<file path="config.mk">
export PLATFORM = asap7
export DESIGN_NAME = neuron_mac_sequencer
export DESIGN_NICKNAME = d
export VERILOG_FILES = /design/src/rtl/neuron_mac_sequencer.sv
export SDC_FILE = /design/constraint.sdc
export NUM_CORES = 1
export LEC_CHECK = 0
export ABC_CLOCK_PERIOD_IN_PS = 320
export BUFFER_PORTS_ARGS = -buffer_cell BUFx2_ASAP7_75t_R
export CAP_MARGIN = 25
export CORE_MARGIN = 1
export CORE_UTILIZATION = 25
export CORNER = TC
export DETAILED_ROUTE_END_ITERATION = 6
export GPL_TIMING_DRIVEN = 0
export SLEW_MARGIN = 20
export SYNTH_ARGS = -nofsm -noshare
export SYNTH_HDL_FRONTEND = slang
export SYNTH_SLANG_ARGS = --single-unit
</file>
<file path="constraint.sdc">
# times in ps, capacitances in fF
create_clock -name clk -period 320 [get_ports clk]
set_input_delay 64 -clock clk [delete_from_list [all_inputs] [get_ports clk]]
set_output_delay 64 -clock clk [all_outputs]
set_load 0.5 [all_outputs]
</file>
<file path="src/rtl/neuron_mac_sequencer.sv">
// Control sequencer for a CORDIC-based neuron MAC: walks the input/weight pairs,
// iterates each product until the residual converges, then accumulates it.
module neuron_mac_sequencer #(
    parameter int N_INPUTS = 4,
    parameter int ITER_MAX = 7,
    parameter int ZW       = 16
) (
    input  logic          clk,
    input  logic          rst,
    input  logic          start,
    input  logic          abort,
    input  logic [ZW-1:0] zn,
    output logic [3:0]    in_addr,
    output logic          mac_load,
    output logic          mac_en,
    output logic [2:0]    iter,
    output logic          acc_clr,
    output logic          acc_en,
    output logic          busy,
    output logic          done
);
    localparam logic [3:0] LAST_ADDR = 4'(N_INPUTS - 1);
    localparam logic [2:0] ITER_LIM  = 3'(ITER_MAX);

    typedef enum logic [2:0] {
        S_IDLE,
        S_LOAD,
        S_ITER,
        S_ACC,
        S_DONE
    } state_t;

    state_t     state_q, state_d;
    logic [3:0] in_addr_q, in_addr_d;
    logic [2:0] iter_q, iter_d;
    logic       conv;

    always_ff @(posedge clk or posedge rst) begin
        if (rst) begin
            state_q   <= S_IDLE;
            in_addr_q <= '0;
            iter_q    <= '0;
        end else begin
            state_q   <= state_d;
            in_addr_q <= in_addr_d;
            iter_q    <= iter_d;
        end
    end

    always_comb begin
        state_d   = state_q;
        in_addr_d = in_addr_q;
        iter_d    = iter_q;
        mac_load  = 1'b0;
        mac_en    = 1'b0;
        acc_clr   = 1'b0;
        acc_en    = 1'b0;
        done      = 1'b0;
        conv      = (zn == '0) || (iter_q == ITER_LIM);

        case (state_q)
            S_IDLE: begin
                if (start && !abort) begin
                    state_d   = S_LOAD;
                    in_addr_d = '0;
                    iter_d    = '0;
                end
            end
            S_LOAD: begin
                mac_load = 1'b1;
                acc_clr  = (in_addr_q == '0);
                state_d  = S_ITER;
            end
            S_ITER: begin
                if (!conv) begin
                    mac_en = 1'b1;
                    iter_d = iter_q + 3'd1;
                end else begin
                    state_d = S_ACC;
                end
            end
            S_ACC: begin
                acc_en = 1'b1;
                if (in_addr_q == LAST_ADDR) begin
                    state_d = S_DONE;
                end else begin
                    state_d   = S_LOAD;
                    in_addr_d = in_addr_q + 4'd1;
                    iter_d    = '0;
                end
            end
            S_DONE: begin
                done    = 1'b1;
                state_d = S_IDLE;
            end
            default: state_d = S_IDLE;
        endcase

        // Cancel freezes the counters where they stood; the next start reloads them.
        if (abort && state_q != S_IDLE) begin
            state_d   = S_IDLE;
            in_addr_d = in_addr_q;
            iter_d    = iter_q;
        end
    end

    assign busy    = (state_q != S_IDLE);
    assign in_addr = in_addr_q;
    assign iter    = iter_q;
endmodule
</file>
After elaboration in Yosys (flattened, before gate mapping)
Index checks and enable logic that the tools add are counted.

Output and inout bits: 13. Bits in registers: 10. Logic and storage cells: 48. Input bits: 20.

Reductions and logical operators: 13. Mux-type cells: 18. Equal/unequal tests: 11. Add/sub/neg operators: 2. Bitwise logic cells: 1.

Operators by type and width (number): $mux 3 (7); $logic_not 16->1 (1); $pmux 3 s4 (1); $pmux 3 s3 (1); $mux 4 (2); $pmux 4 s2 (1); $eq 3x2->1 const B (2); $eq 3x3->1 const B (2); $mux 1 (6); $ne 2x2->1 const B (3); $ne 3x3->1 const B (2); $reduce_bool 3->1 (2); $reduce_and 5->1 (1); $add 4x1->4 const B (1); $eq 4x2->1 const B (1); $logic_not 4->1 (1); $reduce_and 4->1 (1); $add 3x1->3 const B (1); $eq 3x1->1 const B (1); $logic_not 3->1 (1); $logic_and 1x1->1 (2); $reduce_and 2->1 (1); $reduce_bool 2->1 (1); $logic_not 1->1 (1); other kinds (2) (2).

Logic depth before layout (Yosys ltp)
Gate-level depths: netlist (run 1).

Depth after elaboration: 5. Depth in mapped cells: 6.

Worst setup path after synthesis (run 1)
No wires, ideal clock.

Path type: register to register. Start: register in_addr_q[0] (netlist: in_addr[0]). End: register iter_q[0] (netlist: iter[0]). Stages on the path, launching flop included: 6. Clock period less this slack: 260.8 ps. Setup time: 8.4 ps. Setup slack: 59.2 ps. Path buffers: 0. Data required time: 311.6 ps. Arrival time: 252.4 ps. Cell sequence: DFFASRHQNx1 > NOR2x1 > AND5x1 > OR4x2 > OA211x2 > AO21x2.

Word-level cells in the longest chain between the ends: 3.

RTL lines: start: declaration (RTL line 34) `logic [3:0] in_addr_q, in_addr_d;`; start signal: assignment (RTL line 45) `in_addr_q <= in_addr_d;`; $eq 4x2->1 (RTL line 84) `if (in_addr_q == LAST_ADDR) begin`; $ne 2x2->1 (no source line); $reduce_and 5->1 (no source line); end signal: assignment (RTL line 46) `iter_q <= iter_d;`; end: declaration (RTL line 35) `logic [2:0] iter_q, iter_d;`.

No other way between the ends. A chain may end at the register's enable or synchronous reset.

Final worst setup path (run 1)
Start: register state_q[1]. End: output mac_en.

Word-level cells in the longest chain between the ends: 2.

RTL lines: start: declaration (RTL line 33) `state_t state_q, state_d;`; start signal: assignment (RTL line 44) `state_q <= state_d;`; $eq 3x2->1 (RTL line 61) `case (state_q)`; $mux 1 (RTL line 61); end: declaration (RTL line 15) `output logic mac_en,`.

No other way between the ends.

==> results of run 1 <==
[cell families (layout without fill, tap and decap cells)]
group	Yosys count	count (layout)	synth area share
other	1	10	0.00434
flip-flops	10	10	0.376
buffers and inverters	19	56	0.0997
AND/OR/NAND/NOR	35	35	0.351
AO/OA/AOI/OAI	15	15	0.153
XOR/XNOR	1	1	0.0159
[layer usage]
layer / part of all wire / track usage / wire length, um
M2: 0.42 / 0.0971 / 100
M3: 0.44 / 0.0853 / 105
M4: 0.12 / 0.0230 / 28
M5: 0.017 / 0.0165 / 4
M6: 0 / 0 / 0
M7: 0 / 0 / 0
[worst max-delay path: stages, from the launching register on]
cell,delay [ps]
DFFASRHQNx1,72
INVx1,23
AND3x1,47
NAND3x2,23
INVx4,12
BUFx2,18
[registers in the layout (all words and copies together), names as in the netlist]
name and flops:
in_addr 4, iter 3, state_q 3
[worst min-delay path by stage]
| stage | startpoint | endpoint | slack [ps] | depth (start not counted) |
|---|---|---|---|---|
| after floorplan | rst | in_addr[0]$_DFFE_PP0P_ | 64 | 1 |
| after global placement | in_addr[3]$_DFFE_PP0P_ | in_addr[3]$_DFFE_PP0P_ | 79 | 2 |
| after detailed placement | in_addr[3]$_DFFE_PP0P_ | in_addr[3]$_DFFE_PP0P_ | 79 | 2 |
| after CTS | rst | in_addr[3]$_DFFE_PP0P_ | 41 | 2 |
| after global routing | rst | iter[2]$_DFFE_PP0P_ | 40 | 2 |
| final | rst | in_addr[1]$_DFFE_PP0P_ | 39 | 2 |
[power breakdown]
group / switching, W / internal, W
clock: 0.0000131 / 0.0000200
combinational: 0.0000384 / 0.0000435
sequential: 0.00000832 / 0.0000336
total: 0.0000598 / 0.0000971
[through the flow]
stage | util | cells | total power [W] | cell area (um^2) | hold slack, ps
after CTS | 0.371 | 172 | 0.000156 | 14.6 | 41.1
after floorplan | - | 90 | 0.000102 | 10.5 | 63.6
final | 0.373 | 173 | 0.000157 | 14.6 | 38.9
after global placement | 0.361 | 168 | 0.000123 | 14.2 | 79.4
after global routing | 0.373 | 173 | 0.000164 | 14.6 | 39.8
after detailed placement | 0.361 | 168 | 0.000123 | 14.2 | 79.1
[cell usage in the layout (no fill, tap or decap), types with 2 or more instances in the layout]
cell,instances
AND5x1,2
TIEHIx1,10
AND2x2,4
BUFx2,36
OR3x1,3
DFFASRHQNx1,10
AO21x1,7
NOR2x1,3
AO21x2,2
AOI21x1,2
OA211x2,2
AND4x1,3
INVx1,16
OR4x1,5
NAND2x1,2
AND3x1,8
[area by class of cell]
class | count | area (um^2) | share of cell area
plain buffers | 2 | 0.219 | 0.0149
inverters | 17 | 0.787 | 0.0538
tie cells | 10 | 0.437 | 0.0299
repair buffers | 33 | 2.42 | 0.165
flip-flops and latches | 10 | 3.79 | 0.259
clock buffers | 4 | 0.394 | 0.0269
multi-input cells | 51 | 5.25 | 0.359
well taps | 46 | 1.34 | 0.0916
==> flow_metrics.py, run 1 <==
metrics = {
    "run_status": {
        "status": "finished clean",
    },
    "die": {
        "die_y_extent_um": 8.35,
        "initial_utilization": 0.257,
        "core_area_um2": 39.2,
        "die_width_um": 8.35,
        "dieArea_um2": 69.8,
        "rows": 23,
        "design.portCount": 33,
    },
    "cts": {
        "cts-hold-fix-buffers": 0,
        "cts_setup_buffers": 0,
        "clk_root_buffer_cell": "BUFx2",
        "cts_tree": "built",
        "cts.clk_slew.worst_paths_ps": 21,
        "htreeDepth": 1,
        "post_cts.resized_instances": 0,
        "clk-insertion-delay-late_ps": 40,
        "ctsLongestPathBuffers": 2,
        "cts-buffers-inserted": 3,
        "numClockSinks": 10,
    },
    "drt": {
        "detail_route.iter0.violations": 14,
        "routedWlPerCell_um": 1.38,
        "route.antenna.remaining_nets": 0,
        "drt_first_pass_iters": 2,
        "drcViolationCount": 0,
        "post_drt_via_cell_ratio": 5.25,
        "wirelength_um": 239,
        "num_vias": 909,
    },
    "power_and_ir_drop": {
        "total_leakage_power_nw": 11.1,
        "power_density_nw_per_um2": 10700,
        "peakVddDrop_v": 0.00169,
    },
    "timing": {
        "finalSetupTns_ps": 0,
        "final.setup_skew_ps": 2.92,
        "max-slew-margin-rel": 0.730,
        "max_slew.worst_pin.slew_ps": 86.5,
        "finalHoldViolations": 0,
        "layout_min_cycle_time_ps": 301,
        "min_period_over_period": 0.942,
        "count_of_final_setup_violators": 0,
        "clock.fmax_mhz": 3320,
        "unrepaired_setup_endpoints_after_global_routing": "false",
        "final.setup.worst_slack_ps": 18.5,
        "report.final.slew_viol_count": 0,
    },
    "finish": {
        "layout_nets": 148,
        "flow.area_growth_from_synthesis_pct": 45.1,
        "drive_gt1_frac": 0.425,
        "diodes": 0,
        "fill_cells": 229,
    },
    "flow_run": {
        "cap_viol_max_count": 0,
    },
    "yosys": {
        "postSynthRegisterBits": 10,
        "ys_top_cells_by_area": "DFFASRHQNx1 (38%), AND3x1 (6.9%), INVx1 (6.9%), AO21x1 (6.1%), OR4x1 (5.1%)",
        "yosys.cell_count.top_type": "INVx1",
        "netlist_area_um2": 10.1,
        "postSynth.asyncResetShare": 1.00,
        "yosys_most_used_dff": "DFFASRHQNx1",
        "yosysTopAreaCellShare": 0.376,
        "synth_warnings": 1,
        "yosysTopAreaCell": "DFFASRHQNx1",
        "syn-mean-instance-area_um2": 0.125,
        "synth_top_cells_by_count": "INVx1 (16), DFFASRHQNx1 (10), AND3x1 (8)",
        "synth.distinct_cells": 26,
        "synth-seq-area-share": 0.376,
        "synthCells": 81,
    },
    "placement": {
        "detailedPlace.worstSlack_ps": 31.1,
        "portBuffers": 32,
        "gp_congestion": 0.502,
        "dp_hpwl_um": 195,
    },
    "worst_setup_path": {
        "worst_ep_required_time_ps": 256,
        "crit-reg2reg-launch": "in_addr[0]$_DFFE_PP0P_",
        "r2r.worst_path.cells": 5,
        "worst-r2r-setup-slack_ps": 39,
        "crit_start_category": "flop",
        "critical_path.reg2reg.endpoint": "iter[0]$_DFFE_PP0P_",
        "crit_path_start": "state_q[1]$_DFFE_PP0P_",
        "timing.critical_path.to_type": "output pin",
        "timing_worst_setup_path_type": "reg2out",
        "critical_path.endpoint": "mac_en",
        "crit_fanout": 4,
        "critical_path_at_ps": 237,
    },
    "min_path": {
        "min-delay-path-class": "in2async",
    },
    "grt": {
        "groute.usage.overall": 0.0451,
        "first_global_vias": 924,
        "grt_pass1_wl_um": 396,
        "largest_net_degree_at_the_start_of_global_routing": 11,
        "congestion_overflow_gr": 0,
    },
}
Note: power is estimated with default switching activity, not from simulation.
==> inputs of run 2 (changes only) <==
CORE_ASPECT_RATIO = 0.8   (was not set)
==> flow_metrics.py, run 2 (synthesis gave the netlist of run 1 again) <==
metrics = {
    "run_status": {
        "status": "finished clean",
    },
    "power_and_ir_drop": {
        "peakVddDrop_v": 0.00236,
        "design_power_total_w": 0.000142,
        "total_leakage_power_nw": 10.7,
        "power_density_nw_per_um2": 10000,
    },
    "timing": {
        "max-slew-margin-rel": 0.736,
        "final.setup_skew_ps": 2.10,
        "min_period_over_period": 0.959,
        "max_slew.worst_pin.slew_ps": 84.5,
        "finalSetupTns_ps": 0,
        "whs_ps": 41.3,
        "clock.fmax_mhz": 3260,
        "layout_min_cycle_time_ps": 307,
        "finalHoldViolations": 0,
        "report.final.slew_viol_count": 0,
        "count_of_final_setup_violators": 0,
        "unrepaired_setup_endpoints_after_global_routing": "false",
    },
    "cts": {
        "post_cts.resized_instances": 0,
        "cts-buffers-inserted": 3,
        "clk_root_buffer_cell": "BUFx2",
        "ctsLongestPathBuffers": 2,
        "cts_tree": "built",
        "htreeDepth": 1,
        "cts_setup_buffers": 0,
        "clk-insertion-delay-late_ps": 38,
        "cts-hold-fix-buffers": 0,
        "numClockSinks": 10,
        "cts.clk_slew.worst_paths_ps": 17,
    },
    "die": {
        "die_y_extent_um": 7.68,
        "core_area_um2": 38.2,
        "design.portCount": 33,
        "initial_utilization": 0.264,
        "dieArea_um2": 69.9,
        "rows": 20,
        "die_width_um": 9.10,
    },
    "finish": {
        "layout.cells.most_common": "BUFx2",
        "largest_register_ffs": 4,
        "flow.area_growth_from_synthesis_pct": 40.8,
        "post_layout_nonfiller_instances": 165,
        "layout_nets": 147,
        "drive_gt1_frac": 0.416,
        "layout.core_utilization": 0.372,
        "diodes": 0,
        "most-common-layout-cells": "BUFx2 (36), INVx1 (16), DFFASRHQNx1 (10), TIEHIx1 (10), AND3x1 (8)",
    },
    "worst_setup_path": {
        "timing_worst_setup_path_type": "reg2out",
        "worst-r2r-setup-slack_ps": 42,
        "critical_path_at_ps": 243,
        "timing.critical_path.to_type": "output pin",
        "crit_start_category": "flop",
        "worst_ep_required_time_ps": 256,
        "crit_fanout": 6,
    },
    "grt": {
        "congestion_overflow_gr": 0,
        "first_global_vias": 917,
        "groute.usage.overall": 0.0422,
        "largest_net_degree_at_the_start_of_global_routing": 11,
        "grt_pass1_wl_um": 368,
    },
    "drt": {
        "post_drt_via_cell_ratio": 5.35,
        "wirelength_m2_um": 76,
        "wirelength_um": 221,
        "detail_route.iter0.violations": 37,
        "drt_first_pass_iters": 3,
        "drcViolationCount": 0,
        "wl_m3_um": 104,
        "m4_wl_post_dr_um": 16,
        "routedWlPerCell_um": 1.34,
        "max_layer_used": "M5",
        "route.antenna.remaining_nets": 0,
        "num_vias": 882,
    },
    "placement": {
        "dp.cells": 162,
        "dp_hpwl_um": 193,
        "gp_congestion": 0.490,
        "portBuffers": 32,
    },
    "flow_run": {
        "cap_viol_max_count": 0,
    },
    "min_path": {
        "min-delay-path-class": "in2async",
    },
}
-- run 2: changes by cell type in the layout (fill, tap and decap cells not counted), sizes merged --
cell / delta
BUF: -2
-- run 2: report_power, final --
group | internal, W | switching, W | total, W
Combinational | 0.0000421 | 0.0000371 | 0.0000792
Clock | 0.00000963 | 0.0000108 | 0.0000205
Sequential | 0.0000337 | 0.00000883 | 0.0000425
Total | 0.0000854 | 0.0000568 | 0.000142
-- run 2: final cells by class --
type | count | area [um^2]
tie cells | 10 | 0.437
flip-flops and latches | 10 | 3.79
fillers | 215 | 24.0
repair buffers | 32 | 2.33
well taps | 40 | 1.17
multi-input cells | 51 | 5.25
inverters | 17 | 0.787
plain buffers | 2 | 0.219
clock buffers | 3 | 0.219
-- run 2: routing by layer --
layer | up-vias | global-route usage
M1 | 358 | -
M2 | 449 | 0.0766
M3 | 47 | 0.0840
M4 | 28 | 0.0190
M5 | 0 | 0.0287
M6 | 0 | 0
M7 | - | 0
-- run 2: path summary, 6_finish.rpt --
path                                         from                endpoint  cells past startpoint
max                        state_q[1]$_DFFE_PP0P_                  mac_en                      5
min                                           rst     iter[2]$_DFFE_PP0P_                      2
max reg2reg                in_addr[0]$_DFFE_PP0P_     iter[0]$_DFFE_PP0P_                      5
min reg2reg                in_addr[3]$_DFFE_PP0P_  in_addr[3]$_DFFE_PP0P_                      2
max in group asynchronous                     rst  state_q[1]$_DFFE_PP0P_                      2
min in group clk                            abort  state_q[1]$_DFFE_PP0P_                      3
-- run 2: per-stage QoR --
step | setup WS [ps] | area, um^2
2_1_floorplan | 59.2 | 10.5
3_3_place_gp | 32.0 | 14.0
3_5_place_dp | 32.6 | 14.0
4_1_cts | 10.9 | 14.2
5_1_grt | 1.90 | 14.2
6_report | 13.0 | 14.2
-- run 2: critical path: stages, from the launching register on --
cell and delay (ps):
DFFASRHQNx1 77, INVx1 25, AND3x1 48, NAND3x2 23, INVx4 12, BUFx2 18
==> inputs of run 3 (changes only) <==
CORE_UTILIZATION = 48   (was 25)
PLACE_DENSITY = 0.8   (was not set)
==> flow_metrics.py, run 3 (synthesis gave the netlist of run 1 again) <==
metrics = {
    "timing": {
        "layout_min_cycle_time_ps": 309,
        "clock.fmax_mhz": 3240,
        "min_period_over_period": 0.965,
        "count_of_final_setup_violators": 0,
        "report.final.slew_viol_count": 0,
        "finalHoldViolations": 0,
        "unrepaired_setup_endpoints_after_global_routing": "false",
        "finalSetupTns_ps": 0,
        "final.setup_skew_ps": 3.14,
        "max_slew.worst_pin.slew_ps": 81.6,
        "max-slew-margin-rel": 0.745,
    },
    "finish": {
        "drive_gt1_frac": 0.421,
        "diodes": 0,
        "layout.cells.most_common": "BUFx2",
        "most-common-layout-cells": "BUFx2 (36), INVx1 (16), DFFASRHQNx1 (10), TIEHIx1 (10), AND3x1 (8)",
        "flow.area_growth_from_synthesis_pct": 39.0,
        "regArea_um2": 3.79,
        "fill_cells": 109,
        "layout_nets": 147,
        "multi_input_area_um2": 5.25,
        "layout.core_utilization": 0.731,
        "largest_register_ffs": 4,
    },
    "power_and_ir_drop": {
        "power.share.switching": 0.380,
        "peakVddDrop_v": 0.00363,
        "total_leakage_power_nw": 10.9,
        "power_density_nw_per_um2": 11000,
        "pwr-share-seq": 0.277,
        "comb_pwr_share": 0.515,
        "clockPowerShare": 0.209,
        "cell_internal_pwr_w": 0.0000957,
        "p_switching_w": 0.0000587,
    },
    "worst_setup_path": {
        "critical_path.endpoint": "mac_en",
        "worst-path-buf-inv": 3,
        "crit_path_start": "state_q[1]$_DFFE_PP0P_",
        "critical_path.top_delay_family": "flip-flops",
        "r2r.worst_path.cells": 5,
        "critical_path.reg2reg.endpoint": "iter[0]$_DFFE_PP0P_",
        "crit_start_category": "flop",
        "crit_slowest_cell": "DFFASRHQNx1",
        "worst_ep_required_time_ps": 256,
        "critical_path_at_ps": 245,
        "worst-r2r-setup-slack_ps": 42,
        "cpPeakStageDelay_ps": 78,
        "timing.critical_path.to_type": "output pin",
        "timing_worst_setup_path_type": "reg2out",
        "path_depth": 5,
        "crit_fanout": 6,
        "crit_path_cell_trace": "INVx1, AND3x1, NAND3x2, INVx4, BUFx2",
        "crit-reg2reg-launch": "in_addr[0]$_DFFE_PP0P_",
    },
    "drt": {
        "wirelength_um": 223,
        "drt_first_pass_iters": 4,
        "route.antenna.remaining_nets": 0,
        "post_drt_via_cell_ratio": 5.86,
        "detail_route.iter0.violations": 25,
        "num_vias": 903,
        "drcViolationCount": 0,
        "routedWlPerCell_um": 1.45,
    },
    "grt": {
        "largest_net_degree_at_the_start_of_global_routing": 11,
        "first_global_vias": 860,
        "groute.usage.overall": 0.0685,
        "congestion_overflow_gr": 0,
        "grt_pass1_wl_um": 365,
    },
    "cts": {
        "cts_tree": "built",
        "post_cts.resized_instances": 0,
        "cts-buffers-inserted": 3,
        "numClockSinks": 10,
        "clk_root_buffer_cell": "BUFx2",
        "cts-hold-fix-buffers": 0,
        "clk-insertion-delay-late_ps": 40,
        "cts_setup_buffers": 0,
        "cts.clk_slew.worst_paths_ps": 20,
        "ctsLongestPathBuffers": 2,
        "htreeDepth": 1,
    },
    "die": {
        "design.portCount": 33,
        "rows": 14,
        "dieArea_um2": 43.5,
        "core_area_um2": 19.2,
        "die_width_um": 7.13,
        "die_y_extent_um": 6.10,
        "initial_utilization": 0.526,
    },
    "placement": {
        "gp_congestion": 0.503,
        "portBuffers": 32,
        "dp_hpwl_um": 198,
    },
    "flow_run": {
        "cap_viol_max_count": 0,
    },
    "run_status": {
        "status": "finished clean",
    },
    "min_path": {
        "min-delay-path-class": "in2async",
    },
}
run 3: through the flow:
stage / instances / hold slack, ps / power, W / instance area, um^2 / setup slack (ps)
CTS: 154 / 38.0 / 0.000155 / 14.0 / 10.5
global route: 154 / 38.4 / 0.000161 / 14.0 / 1.18
detailed placement: 150 / 80.3 / 0.000123 / 13.6 / 30.7
global placement: 150 / 78.9 / 0.000122 / 13.6 / 32.6
floorplan: 90 / 63.6 / 0.000102 / 10.5 / 59.2
finish: 154 / 37.6 / 0.000154 / 14.0 / 11.2
run 3: layer usage:
metal,vias to the layer above,GRT usage,wire length [um]
M1,359,-,-
M2,477,0.142,85
M3,50,0.136,105
M7,-,0,0
M4,17,0.0405,24
M5,0,0.0146,7
M6,0,0,0
run 3: worst min-delay path by stage:
stage                                  end                    from  slack (ps)
floorplan           in_addr[0]$_DFFE_PP0P_                     rst          64
global placement    in_addr[3]$_DFFE_PP0P_  in_addr[3]$_DFFE_PP0P_          79
detailed placement  in_addr[3]$_DFFE_PP0P_  in_addr[3]$_DFFE_PP0P_          80
CTS                 in_addr[3]$_DFFE_PP0P_                     rst          38
global route        in_addr[2]$_DFFE_PP0P_                     rst          38
finish              in_addr[3]$_DFFE_PP0P_                     rst          38
run 3: final cells by class:
| cell class | count | area share |
|---|---|---|
| multi-input cells | 51 | 0.374 |
| flip-flops and latches | 10 | 0.270 |
| repair buffers | 32 | 0.166 |
| well taps | 28 | 0.0582 |
| inverters | 17 | 0.0561 |
| tie cells | 10 | 0.0312 |
| clock buffers | 4 | 0.0281 |
| plain buffers | 2 | 0.0156 |
run 3: power by group through the flow:
stage	logic, W	registers (W)	clock network (W)
2_1_floorplan	0.0000595	0.0000420	0
3_3_place_gp	0.0000784	0.0000431	0
3_5_place_dp	0.0000796	0.0000434	0
4_1_cts	0.0000798	0.0000426	0.0000326
5_1_grt	0.0000836	0.0000433	0.0000339
6_report	0.0000795	0.0000427	0.0000322
